File: config.mk
export PLATFORM = ihp-sg13g2
export DESIGN_NAME = d_issue
export DESIGN_NICKNAME = d
export VERILOG_FILES = /design/src/rtl/core_defines.sv /design/src/rtl/d_decode.sv /design/src/rtl/d_issue.sv
export SDC_FILE = /design/constraint.sdc
export NUM_CORES = 1
export LEC_CHECK = 0
export ABC_AREA = 0
export BUFFER_PORTS_ARGS = -buffer_cell sg13g2_buf_4
export CORE_MARGIN = 24
export CORE_UTILIZATION = 45
export DETAILED_ROUTE_END_ITERATION = 10
export MAX_ROUTING_LAYER = Metal4
export PLACE_DENSITY_LB_ADDON = 0.1
export SLEW_MARGIN = 20
export SYNTH_ARGS = -nofsm -noshare
export SYNTH_HDL_FRONTEND = slang
export SYNTH_SLANG_ARGS = --single-unit
File: constraint.sdc
create_clock -name clock -period 1.5 [get_ports clock]
set_clock_uncertainty 0.05 [all_clocks]
set_input_delay 0.075 -clock clock [delete_from_list [all_inputs] [get_ports clock]]
set_output_delay 0.075 -clock clock [all_outputs]
set_load 0.01 [all_outputs]
File: src/rtl/core_defines.sv
// Shared core constants: opcodes, ALU control codes, issue-stage state encoding
// and the registered issue payload.
package core_defines;
  localparam logic [6:0] OPC_OP     = 7'b0110011;
  localparam logic [6:0] OPC_OP_IMM = 7'b0010011;
  localparam logic [6:0] OPC_LUI    = 7'b0110111;
  localparam logic [6:0] OPC_AUIPC  = 7'b0010111;
  localparam logic [6:0] OPC_BRANCH = 7'b1100011;

  localparam logic [5:0] ALU_ADD    = 6'b000000;
  localparam logic [5:0] ALU_PASS_B = 6'b010000;
  localparam logic [2:0] ALU_BR_PFX = 3'b100;

  typedef enum logic {ST_EMPTY = 1'b0, ST_FULL = 1'b1} issue_state_t;

  typedef struct packed {
    logic [31:0] pc;
    logic        is_branch;
    logic [5:0]  alu_ctrl;
    logic [31:0] op_a;
    logic [31:0] op_b;
    logic [31:0] imm;
    logic        illegal;
  } issue_pkt_t;
endpackage

File: src/rtl/d_decode.sv
// Combinational decode of a fetch beat into ALU operands, control and immediate.
module d_decode
  import core_defines::*;
(
  input  logic [31:0] instr,
  input  logic [31:0] pc,
  input  logic [31:0] rs1_data,
  input  logic [31:0] rs2_data,
  output logic [31:0] operand_a,
  output logic [31:0] operand_b,
  output logic [31:0] imm,
  output logic [5:0]  alu_ctrl,
  output logic        is_branch,
  output logic        illegal
);
  logic [2:0]  funct3;
  logic [31:0] rs1_val, rs2_val, i_imm, u_imm, b_imm;

  assign funct3  = instr[14:12];
  // x0 always reads as zero, whatever the register file returns
  assign rs1_val = (instr[19:15] == 5'd0) ? 32'h0 : rs1_data;
  assign rs2_val = (instr[24:20] == 5'd0) ? 32'h0 : rs2_data;
  assign i_imm   = {{20{instr[31]}}, instr[31:20]};
  assign u_imm   = {instr[31:12], 12'h0};
  assign b_imm   = {{20{instr[31]}}, instr[7], instr[30:25], instr[11:8], 1'b0};

  always_comb begin
    operand_a = 32'h0;
    operand_b = 32'h0;
    imm       = 32'h0;
    alu_ctrl  = ALU_ADD;
    is_branch = 1'b0;
    illegal   = 1'b0;
    case (instr[6:0])
      OPC_OP: begin
        operand_a = rs1_val;
        operand_b = rs2_val;
        alu_ctrl  = {2'b00, instr[30], funct3};
      end
      OPC_OP_IMM: begin
        operand_a = rs1_val;
        operand_b = i_imm;
        imm       = i_imm;
        // bit 30 only selects SRAI; elsewhere it is immediate data
        alu_ctrl  = {2'b00, (funct3 == 3'b101) & instr[30], funct3};
      end
      OPC_LUI: begin
        operand_b = u_imm;
        imm       = u_imm;
        alu_ctrl  = ALU_PASS_B;
      end
      OPC_AUIPC: begin
        operand_a = pc;
        operand_b = u_imm;
        imm       = u_imm;
      end
      OPC_BRANCH: begin
        operand_a = rs1_val;
        operand_b = rs2_val;
        imm       = b_imm;
        alu_ctrl  = {ALU_BR_PFX, funct3};
        is_branch = 1'b1;
      end
      default: illegal = 1'b1;
    endcase
  end
endmodule

File: src/rtl/d_issue.sv
// One-entry decode/issue stage between fetch and execute.
// Optional D_ISSUE_PERF_EN adds issued/stall/flush event counters.
module d_issue
  import core_defines::*;
(
  input  logic        clock,
  input  logic        reset,
  input  logic        f_valid,
  output logic        f_ready,
  input  logic [31:0] f_pc,
  input  logic [31:0] f_instr,
  output logic [4:0]  rs1_addr,
  output logic [4:0]  rs2_addr,
  input  logic [31:0] rs1_data,
  input  logic [31:0] rs2_data,
  output logic        a_valid,
  input  logic        a_ready,
  input  logic        br_en,
  output logic [31:0] a_pc,
  output logic        is_branch,
  output logic [5:0]  ALU_Control,
  output logic [31:0] operand_A,
  output logic [31:0] operand_B,
  output logic [31:0] imm,
  output logic        illegal
`ifdef D_ISSUE_PERF_EN
  ,
  output logic [31:0] perf_issued,
  output logic [31:0] perf_stall,
  output logic [31:0] perf_flush
`endif
);
  issue_state_t state, state_nxt;
  issue_pkt_t   pkt_q, dec_pkt;
  logic         capture, handshake, flush, load;

  assign rs1_addr = f_instr[19:15];
  assign rs2_addr = f_instr[24:20];

  d_decode u_dec (
    .instr     (f_instr),
    .pc        (f_pc),
    .rs1_data  (rs1_data),
    .rs2_data  (rs2_data),
    .operand_a (dec_pkt.op_a),
    .operand_b (dec_pkt.op_b),
    .imm       (dec_pkt.imm),
    .alu_ctrl  (dec_pkt.alu_ctrl),
    .is_branch (dec_pkt.is_branch),
    .illegal   (dec_pkt.illegal)
  );
  assign dec_pkt.pc = f_pc;

  assign a_valid   = (state == ST_FULL);
  assign f_ready   = (state == ST_EMPTY) | a_ready;
  assign capture   = f_valid & f_ready;
  assign handshake = a_valid & a_ready;
  // a taken branch squashes the wrong-path beat arriving alongside it
  assign flush     = handshake & br_en;
  assign load      = capture & ~flush;

  always_comb begin
    state_nxt = state;
    case (state)
      ST_EMPTY: if (capture) state_nxt = ST_FULL;
      ST_FULL:  if (handshake) state_nxt = load ? ST_FULL : ST_EMPTY;
      default:  state_nxt = ST_EMPTY;
    endcase
  end

  always_ff @(posedge clock) begin
    if (!reset) begin
      state <= ST_EMPTY;
      pkt_q <= '0;
    end else begin
      state <= state_nxt;
      if (load) pkt_q <= dec_pkt;
    end
  end

  assign a_pc        = pkt_q.pc;
  assign is_branch   = pkt_q.is_branch;
  assign ALU_Control = pkt_q.alu_ctrl;
  assign operand_A   = pkt_q.op_a;
  assign operand_B   = pkt_q.op_b;
  assign imm         = pkt_q.imm;
  assign illegal     = pkt_q.illegal;

`ifdef D_ISSUE_PERF_EN
  always_ff @(posedge clock) begin
    if (!reset) begin
      perf_issued <= '0;
      perf_stall  <= '0;
      perf_flush  <= '0;
    end else begin
      if (handshake)           perf_issued <= perf_issued + 32'd1;
      if (a_valid && !a_ready) perf_stall  <= perf_stall + 32'd1;
      if (flush)               perf_flush  <= perf_flush + 32'd1;
    end
  end
`endif
endmodule

==> qor.csv, run 1 <==
stage;metric;value;unit
synthesis;most frequent cells after synthesis;dfrbpq_1, a21oi_1, nand2_1;
finish;Area Overhead vs Synth;78.6;%
setup_path;CP max-delay cell;dlygate4sd3_1;
setup_path;Worst setup SP type;primary input;
setup_path;Worst EP required;1.69;ns
sta;Max Clock Freq;674;MHz
sta;Least-Margin Pin Slew;0.318;ns
finish;nets@finish;1409;
placed_design;Post-DP HPWL;28500;microns
global_routing;initial antenna violation count;0;
synthesis;top cells by area, synth;dfrbpq_1, a21oi_1, o21ai_1, nand2_1, a221oi_1;
power_and_ir_drop;Leak Pwr;0.498;uW
sta;post-layout min period;1.48;ns
sta;sum of negative setup slack;0;ns
finish;final core occ;0.827;
floorplanning;Die ar.;42900;sq um
synthesis;count leader, synth;dfrbpq_1;
synthesis;Yosys top cell area share;0.584;
sta;fin crit share;0.989;
finish;Filler Cells Inserted;829;
drt;vias per cell;5.64;
setup_path;CP cell instances;dlygate4sd3_1, buf_4, inv_1, nor4_2, buf_2, buf_2, a22oi_1, dlygate4sd3_1, a21oi_1;
clock_tree;CTS buffer count;49;
global_routing;Metal2 Track Usage GR;0.315;
synthesis;Post-Synthesis Cells;652;
clock_tree;Skew-Pair Late Insertion Delay;0.37;ns
finish;# diodes;0;
drt;WL final;40100;microns
placed_design;Area after DPL;16700;sq um
global_routing;pin count of the biggest net entering global routing;17;
setup_path;critical path's top delay family;buffers and inverters;
sta;RSZ-0062 raised after global routing;yes;
floorplanning;Die Wd;207;microns
setup_path;worst-path maximum fanout;6;
finish;multi-input logic area;4030;sq um
sta;Worst Setup Slack, final;0.0167;ns
synthesis;Synth cell types;27;
synthesis;register area share after synthesis;0.584;
sta;max-fanout violation count;1;
drt;DR iter-0 viols;446;
drt;drt drc;0;
power_and_ir_drop;PwrDens;537;nW/um^2
run_status;violated checks;max-fanout violations;
setup_path;Slowest Stage Delay on Critical Path;0.40;ns
global_routing;first-pass GRT wire length;57900;microns
placed_design;pre-CTS setup slack;0.0909;ns
clock_tree;H-tree level count;5;
global_routing;global route overflow;0;
global_routing;Metal4 usage;0.00558;
finish;final instance area;20400;sq um
synthesis;synthesized area;11400;sq um
sta;final setup fails;0;
floorplanning;Initial Utilization;0.463;
power_and_ir_drop;Peak supply drop;15.8;mV
clock_tree;CTS tree;built;
synthesis;Synth Warn #;1;
placed_design;number of I/O port buffers;280;
min_path;worst hold path type;primary input to register;
floorplanning;row cnt;41;
drt;WL/cell;31.3;microns
global_routing;vias in the first global route;7488;
synthesis;FF+latch count, synth;136;
synthesis;predominant post-synthesis flop cell;dfrbpq_1;
clock_tree;CTS Sinks;136;
synthesis;Syn Area/Cell;17.5;sq um
clock_tree;Clock Tree Buf Depth;3;
setup_path;crit path kind;primary input to register;
global_routing;GR Layer Usage Metal3;0.185;
sta;fin. max-slew vios;0;
clock_tree;root buffer cell;buf_8;
floorplanning;die span in y;207;microns
run_status;run status;complete, but fails checks;
setup_path;Worst setup EP type;register;
placed_design;Final GP Congestion;0.734;
drt;Post-DRT Antenna Nets;0;
clock_tree;Post-CTS Setup Bufs;0;
floorplanning;TAP cells;0;
sta;Max-slew headroom;0.873;
power_and_ir_drop;Pwr Total;10900;uW
drt;Via Count;7233;
clock_tree;Clock transition at path regs;0.03;ns
finish;share of cells above drive strength 1;0.278;
floorplanning;I/O pins;281;
floorplanning;Core Region;24600;sq um
sta;final hold vios;0;
global_routing;gr busiest metal;Metal2;
global_routing;Tot GR Track Use;0.170;
drt;drt pass-1 iters;5;
setup_path;critical path arrival;1.68;ns
finish;register area;6660;sq um
synthesis;largest area contributor in the netlist;dfrbpq_1;
run;max-cap check violation count;0;
setup_path;worst path buffer plus inverter count;6;
cells in the final DEF (no fill, tap or decap), types with 37 or more instances in the layout:
| master | Yosys | routed |
|---|---|---|
| buf_1 | 61 | 84 |
| buf_8 | 6 | 42 |
| a221oi_1 | 38 | 38 |
| a21oi_1 | 97 | 97 |
| dlygate4sd3_1 | 0 | 128 |
| o21ai_1 | 78 | 78 |
| nand2_1 | 95 | 95 |
| nor2_1 | 50 | 50 |
| buf_4 | 3 | 284 |
| dfrbpq_1 | 136 | 136 |
| tiehi | 1 | 136 |
| a22oi_1 | 37 | 37 |
worst reg2reg max path, stage by stage (launching register included):
cell	delay (ns)
dfrbpq_1	0.22
a21o_1	0.24
buf_1	0.16
buf_4	0.14
buf_1	0.18
nand2_1	0.13
a21oi_1	0.09
routing by layer:
| layer | up-vias | routed length, microns |
|---|---|---|
| Metal3 | 312 | 17000 |
| Metal2 | 3346 | 20900 |
| Metal5 | - | 0 |
| Metal1 | 3575 | - |
| Metal4 | 0 | 2300 |
power breakdown:
group	internal [uW]	switching, uW
sequential	5140	75.2
combinational	664	542
clock	3170	1350
total	8980	1960
final timing paths:
| check | start | to | slack [ns] | depth (start not counted) |
|---|---|---|---|---|
| max | f_instr[5] | operand_B[13] | 0.02 | 9 |
| min reg2reg | ALU_Control[1] | ALU_Control[1] | 0.25 | 2 |
| min | f_instr[2] | imm[4] | 0.02 | 5 |
| max reg2reg | a_valid | a_pc[3] | 0.15 | 6 |
registers in the layout, indices dropped and copies added (netlist names):
register	cells
ALU_Control	5
a_pc	32
a_valid	1
illegal	1
imm	32
is_branch	1
operand_A	32
operand_B	32
repair_timing:
| action | CTS | global route |
|---|---|---|
| gates resized for setup | 0 | 5 |
| setup endpoints to repair | 0 | 11 |
| endpoints found under the hold margin | 134 | 0 |
| hold buffers | 128 | 0 |
final cells by class:
type,instances,area share
Clock inverter,8,0.00214
Inverter,6,0.00160
Tie cell,136,0.0485
Sequential cell,136,0.327
Timing Repair Buffer,513,0.349
Clock buffer,49,0.0738
Multi-Input combinational cell,434,0.198
cells by family (layout without fill, tap and decap cells):
family	Yosys count	in the layout	synth area share
buffers and inverters	81	576	0.0619
XOR/XNOR	1	1	0.00127
flip-flops	136	136	0.584
AO/OA/AOI/OAI	253	253	0.226
AND/OR/NAND/NOR	180	180	0.126
other	1	136	0.000637
per-stage QoR:
stage / hold slack, ns / std cells
after floorplan: 0.127 / 787
after global placement: 0.201 / 1097
after detailed placement: 0.206 / 1097
after CTS: 0.00591 / 1282
after global routing: 0.0261 / 1282
final: 0.0229 / 1282
(Power assumes the default switching activity.)
==> run 2: changes to the inputs <==
Settings changed: REMOVE_ABC_BUFFERS set to 1.
==> run 2 against run 1 <==
The run still ends with max-fanout violations unresolved; maximum frequency up 2.0%; critical endpoint is now operand_A[28]; utilization down 0.21 points; setup slack better by 0.029 ns; sequential cell count unchanged; highest routed layer unchanged; via count down 2.1%; non-clock buffer count down 1; power about the same; die area unchanged; clock-buffer cell count unchanged; sequential share of layout area up 0.085 points; sequential power about the same.
==> qor.csv, run 2 (same netlist as run 1, synthesis figures left out) <==
stage;metric;value;unit;change
drt;Post-DRT Antenna Nets;0;;unchanged
floorplanning;row cnt;41;;unchanged
sta;final setup fails;0;;unchanged
power_and_ir_drop;Leak Pwr;0.496;uW;-0.38%
finish;commonest non-fill, non-tap cell in the layout;buf_4;;
run;max-cap check violation count;0;;unchanged
sta;max-fanout violation count;1;;unchanged
drt;WL/cell;30.9;microns;-1.3%
clock_tree;CTS Sinks;136;;unchanged
sta;Worst Setup Slack, final;0.0457;ns;+0.0291 ns
global_routing;Tot GR Track Use;0.167;;-0.00299
setup_path;CP max-delay cell;dlygate4sd3_1;;
setup_path;CP cell instances;dlygate4sd3_1, buf_4, nor2b_1, nand2_1, a221oi_1, buf_4, buf_1, a221oi_1, nor2_1;;
sta;Least-Margin Pin Slew;0.318;ns;+0.000120 ns
setup_path;crit path launch;f_instr[5];;
global_routing;initial antenna violation count;0;;unchanged
finish;Area Overhead vs Synth;78.2;%;
min_path;hold_sp;f_instr[2];;
finish;commonest cells after routing, fill and taps aside;buf_4, dfrbpq_1, tiehi;;
sta;Max-slew headroom;0.873;;about the same
clock_tree;Clock Tree Buf Depth;3;;unchanged
floorplanning;Core Region;24600;sq um;unchanged
floorplanning;Initial Utilization;0.463;;unchanged
drt;DR iter-0 viols;450;;+0.90%
drt;vias per cell;5.53;;-2.0%
finish;share of cells above drive strength 1;0.280;;+0.00256
global_routing;vias in the first global route;7510;;+0.29%
floorplanning;Die Wd;207;microns;unchanged
setup_path;RR Startpoint;a_valid;;
setup_path;critical path arrival;1.63;ns;-0.05 ns
clock_tree;Skew-Pair Late Insertion Delay;0.36;ns;about the same
setup_path;Reg2Reg Setup Slack;0.16;ns;about the same
floorplanning;I/O pins;281;;unchanged
power_and_ir_drop;PwrDens;539;nW/um^2;+0.31%
finish;nets@finish;1408;;-0.071%
min_path;worst hold path type;primary input to register;;
run_status;violated checks;max-fanout violations;;
sta;RSZ-0062 raised after global routing;no;;
setup_path;Slowest Stage Delay on Critical Path;0.37;ns;-0.03 ns
sta;final hold vios;0;;unchanged
finish;# diodes;0;;unchanged
setup_path;Worst setup SP type;primary input;;
placed_design;Post-DP HPWL;28200;microns;-0.94%
global_routing;first-pass GRT wire length;57900;microns;about the same
power_and_ir_drop;Peak supply drop;10.1;mV;-36%
power_and_ir_drop;Pwr Total;10900;uW;about the same
setup_path;Worst setup EP type;register;;
placed_design;pre-CTS setup slack;0.0695;ns;-0.0213 ns
sta;WHS;0.0301;ns;+0.00720 ns
sta;Max Clock Freq;688;MHz;+2.0%
floorplanning;TAP cells;0;;unchanged
placed_design;number of I/O port buffers;280;;unchanged
setup_path;worst-path maximum fanout;8;;+2
sta;post-layout min period;1.45;ns;-0.0291 ns
clock_tree;Post-CTS Setup Bufs;0;;unchanged
drt;Via Count;7084;;-2.1%
setup_path;critical path's top delay family;buffers and inverters;;
sta;fin. max-slew vios;0;;unchanged
setup_path;worst path buffer plus inverter count;4;;-2
setup_path;Worst EP required;1.67;ns;-0.02 ns
clock_tree;H-tree level count;5;;unchanged
floorplanning;Die ar.;42900;sq um;unchanged
clock_tree;CTS buffer count;49;;unchanged
setup_path;crit path kind;primary input to register;;
run_status;run status;complete, but fails checks;;
placed_design;Final GP Congestion;0.731;;-0.30%
clock_tree;root buffer cell;buf_8;;
drt;drt drc;0;;unchanged
drt;WL final;39600;microns;-1.3%
floorplanning;die span in y;207;microns;unchanged
clock_tree;CTS tree;built;;
global_routing;global route overflow;0;;unchanged
sta;fin crit share;0.970;;-0.0194
global_routing;pin count of the biggest net entering global routing;17;;unchanged
clock_tree;Clock transition at path regs;0.03;ns;about the same
drt;drt pass-1 iters;4;;-1
[run 2: changes by cell type in the layout (fill, tap and decap cells not counted), moves of 2 or more]
cell   change
buf_1      -3
buf_2      +5
buf_4      +2
buf_8      -5
[run 2: area by class of cell]
type                       instances  area (sq um)
clock buffer                      49          1500
multi-input combinational        434          4040
tie                              136           987
sequential                       136          6660
timing repair buffer             512          7040
clock inverter                     8          43.5
inverter                           6          32.7
fill                             846          4310
[run 2: where the power goes]
part	internal [uW]	switching [uW]	total [uW]
logic	661	538	1200
clock network	3170	1360	4530
registers	5140	77.7	5220
total	8980	1970	10900
[run 2: path summary, 6_finish.rpt]
kind	end	cells after the start
max	operand_A[28]	9
min	imm[31]	5
max reg2reg	operand_A[31]	6
min reg2reg	a_pc[6]	2
[run 2: repair_timing]
action                                 4_1_cts  5_1_grt
endpoints found under the hold margin      134        1
gates resized for setup                      0        2
hold buffers                               127        1
setup endpoints to repair                    0        4
[run 2: worst min-delay path, stage by stage]
cell and delay (ns):
buf_4 0.07, o21ai_1 0.09, nor3_1 0.03, nor2_1 0.08, a21oi_1 0.07
[run 2: metal layers]
layer,vias up,wire length (microns),track usage
Metal1,3563,-,-
Metal2,3309,21100,0.308
Metal3,212,17300,0.187
Metal4,0,1190,0.00114
Metal5,-,0,-
[run 2: through the flow]
| step | cell area [sq um] | util | TNS [ns] | instances |
|---|---|---|---|---|
| 2_1_floorplan | 11700 | - | -213.27 | 712 |
| 3_3_place_gp | 16700 | 0.677 | 0 | 1096 |
| 3_5_place_dp | 16700 | 0.677 | 0 | 1096 |
| 4_1_cts | 20300 | 0.824 | 0 | 1280 |
| 5_1_grt | 20300 | 0.825 | 0 | 1281 |
| 6_report | 20300 | 0.825 | 0 | 1281 |
==> run 3: changes to the inputs <==
Settings changed: BUFFER_PORTS_ARGS -buffer_cell sg13g2_buf_4 to -buffer_cell sg13g2_buf_2.
==> run 3 against run 2 <==
The flow still finishes with violations (max-fanout violations); register-to-register slack worse by 0.05 ns; clock-buffer cell count stayed put; setup slack better by 0.060 ns; sequential cell count stayed put; critical path depth is 2 lower; critical path type is now register to register; maximum frequency is 4.3% higher; hold slack better by 0.022 ns; highest routed layer unchanged; non-clock buffer count stayed put; global-route usage is 0.47 points lower; sequential share of layout area is 2.7 points higher; final cell count stayed put.
==> qor.csv, run 3 (same netlist as run 1, synthesis figures left out) <==
stage;metric;value;unit;change
finish;# diodes;0;;unchanged
floorplanning;Initial Utilization;0.463;;unchanged
finish;share of cells above drive strength 1;0.281;;+0.000781
global_routing;initial antenna violation count;0;;unchanged
sta;final setup fails;0;;unchanged
finish;final instance area;18800;sq um;-7.7%
floorplanning;Core Region;24600;sq um;unchanged
floorplanning;TAP cells;0;;unchanged
clock_tree;Clock Tree Buf Depth;3;;unchanged
sta;Least-Margin Pin Slew;0.363;ns;+0.0447 ns
run_status;run status;complete, but fails checks;;
drt;WL Metal2;19600;microns;-6.9%
drt;Via Count;7069;;-0.21%
sta;Max-slew headroom;0.855;;-0.0178
sta;fin. max-slew vios;0;;unchanged
finish;commonest cells after routing, fill and taps aside;buf_2, dfrbpq_1, tiehi;;
min_path;worst hold path type;primary input to register;;
setup_path;Worst EP required;1.68;ns;about the same
drt;Metal4 Routed Length;1230;microns;+2.9%
floorplanning;Die ar.;42900;sq um;unchanged
drt;DR iter-0 viols;444;;-1.3%
power_and_ir_drop;Peak supply drop;9.81;mV;-3.3%
sta;WHS;0.0523;ns;+0.0221 ns
floorplanning;die span in y;207;microns;unchanged
drt;WL/cell;29.7;microns;-3.8%
floorplanning;row cnt;41;;unchanged
setup_path;crit path launch;a_valid;;
clock_tree;post_cts resized;0;;unchanged
drt;vias per cell;5.52;;-0.21%
setup_path;worst-path maximum fanout;8;;unchanged
sta;post-layout min period;1.39;ns;-0.0597 ns
placed_design;dpl cells;1097;;+0.091%
setup_path;CP cell instances;a21o_1, buf_2, buf_8, buf_2, buf_1, nand2_1, a21oi_1;;
setup_path;critical path arrival;1.58;ns;-0.05 ns
global_routing;first-pass GRT wire length;56300;microns;-2.8%
finish;Area Overhead vs Synth;64.5;%;
floorplanning;I/O pins;281;;unchanged
setup_path;CP most frequent cell;buf_2;;
finish;Filler Cells Inserted;1001;;+18%
setup_path;crit path kind;register to register;;
clock_tree;Clock transition at path regs;0.02;ns;about the same
placed_design;Area after DPL;15100;sq um;-9.2%
setup_path;Slowest Stage Delay on Critical Path;0.23;ns;-0.14 ns
clock_tree;Skew-Pair Late Insertion Delay;0.36;ns;about the same
power_and_ir_drop;Leak Pwr;0.541;uW;+9.2%
sta;Max Clock Freq;717;MHz;+4.3%
drt;drt pass-1 iters;4;;unchanged
run_status;violated checks;max-fanout violations;;
finish;commonest non-fill, non-tap cell in the layout;buf_2;;
clock_tree;CTS buffer count;49;;unchanged
global_routing;pin count of the biggest net entering global routing;17;;unchanged
run;max-cap check violation count;0;;unchanged
drt;WL final;38100;microns;-3.8%
drt;DR WL Metal3;17200;microns;-0.54%
clock_tree;H-tree level count;5;;unchanged
floorplanning;Die Wd;207;microns;unchanged
sta;final hold vios;0;;unchanged
global_routing;vias in the first global route;7444;;-0.88%
clock_tree;CTS Sinks;136;;unchanged
min_path;hold_sp;f_instr[4];;
setup_path;CP max-delay cell;a21o_1;;
finish;nets@finish;1408;;unchanged
global_routing;Tot GR Track Use;0.162;;-0.00466
sta;RSZ-0062 raised after global routing;no;;
finish;register area;6660;sq um;unchanged
setup_path;Worst setup EP type;register;;
drt;drt drc;0;;unchanged
sta;max-fanout violation count;1;;unchanged
setup_path;Worst setup SP type;register;;
finish;final core occ;0.762;;-0.0634
setup_path;RR Startpoint;a_valid;;
finish;fin cells;1281;;unchanged
placed_design;number of I/O port buffers;280;;unchanged
placed_design;Post-DP HPWL;27500;microns;-2.5%
placed_design;Final GP Congestion;0.738;;+0.89%
sta;sum of negative setup slack;0;ns;unchanged
sta;fin crit share;0.930;;-0.0398
setup_path;Reg2Reg Setup Slack;0.11;ns;-0.05 ns
drt;Post-DRT Antenna Nets;0;;unchanged
global_routing;global route overflow;0;;unchanged
power_and_ir_drop;PwrDens;573;nW/um^2;+6.3%
finish;multi-input logic area;4030;sq um;-0.40%
clock_tree;CTS tree;built;;
clock_tree;root buffer cell;buf_8;;
-- run 3: cell count changes in the layout (fill, tap and decap cells not counted), sizes merged --
cell / change
buf: +1
dlygate4sd3: -1
-- run 3: report_power, final --
group | internal [uW] | switching [uW] | total (uW)
sequential | 5140 | 67.5 | 5210
clock | 3170 | 1350 | 4520
combinational | 497 | 515 | 1010
-- run 3: repair_timing --
action	CTS	global route
hold buffers	127	0
endpoints found under the hold margin	134	0
setup buffers	0	0
setup endpoints to repair	0	0
-- run 3: path summary, 6_finish.rpt --
check,end,cells past startpoint
max,a_pc[24],7
min,imm[31],6
max reg2reg,a_pc[24],7
min reg2reg,ALU_Control[1],2
-- run 3: per-stage QoR --
step	worst slack, ns	total power, uW
6_report	0.105	10700
3_5_place_dp	0.116	6020
3_3_place_gp	0.184	6010
5_1_grt	0.0143	11100
4_1_cts	0.113	10700
2_1_floorplan	-2.03	5550
-- run 3: area by class of cell --
| type | instances | share of cell area |
|---|---|---|
| Timing Repair Buffer | 512 | 0.293 |
| Clock buffer | 49 | 0.0802 |
| Multi-Input combinational cell | 434 | 0.215 |
| Sequential cell | 136 | 0.355 |
| Tie cell | 136 | 0.0526 |
| Inverter | 6 | 0.00174 |
| Clock inverter | 8 | 0.00232 |
-- run 3: per-layer routing --
layer	vias up	share of wire	track usage
Metal5	-	0	-
Metal1	3546	-	-
Metal3	219	0.45	0.190
Metal2	3304	0.52	0.289
Metal4	0	0.032	0.000517
-- run 3: worst max-delay path: cells and delay by family (launching register included) --
family | cells | cell delay (ns)
AO/OA/AOI/OAI | 2 | 0.32
buffers and inverters | 4 | 0.56
flip-flops | 1 | 0.21
AND/OR/NAND/NOR | 1 | 0.11
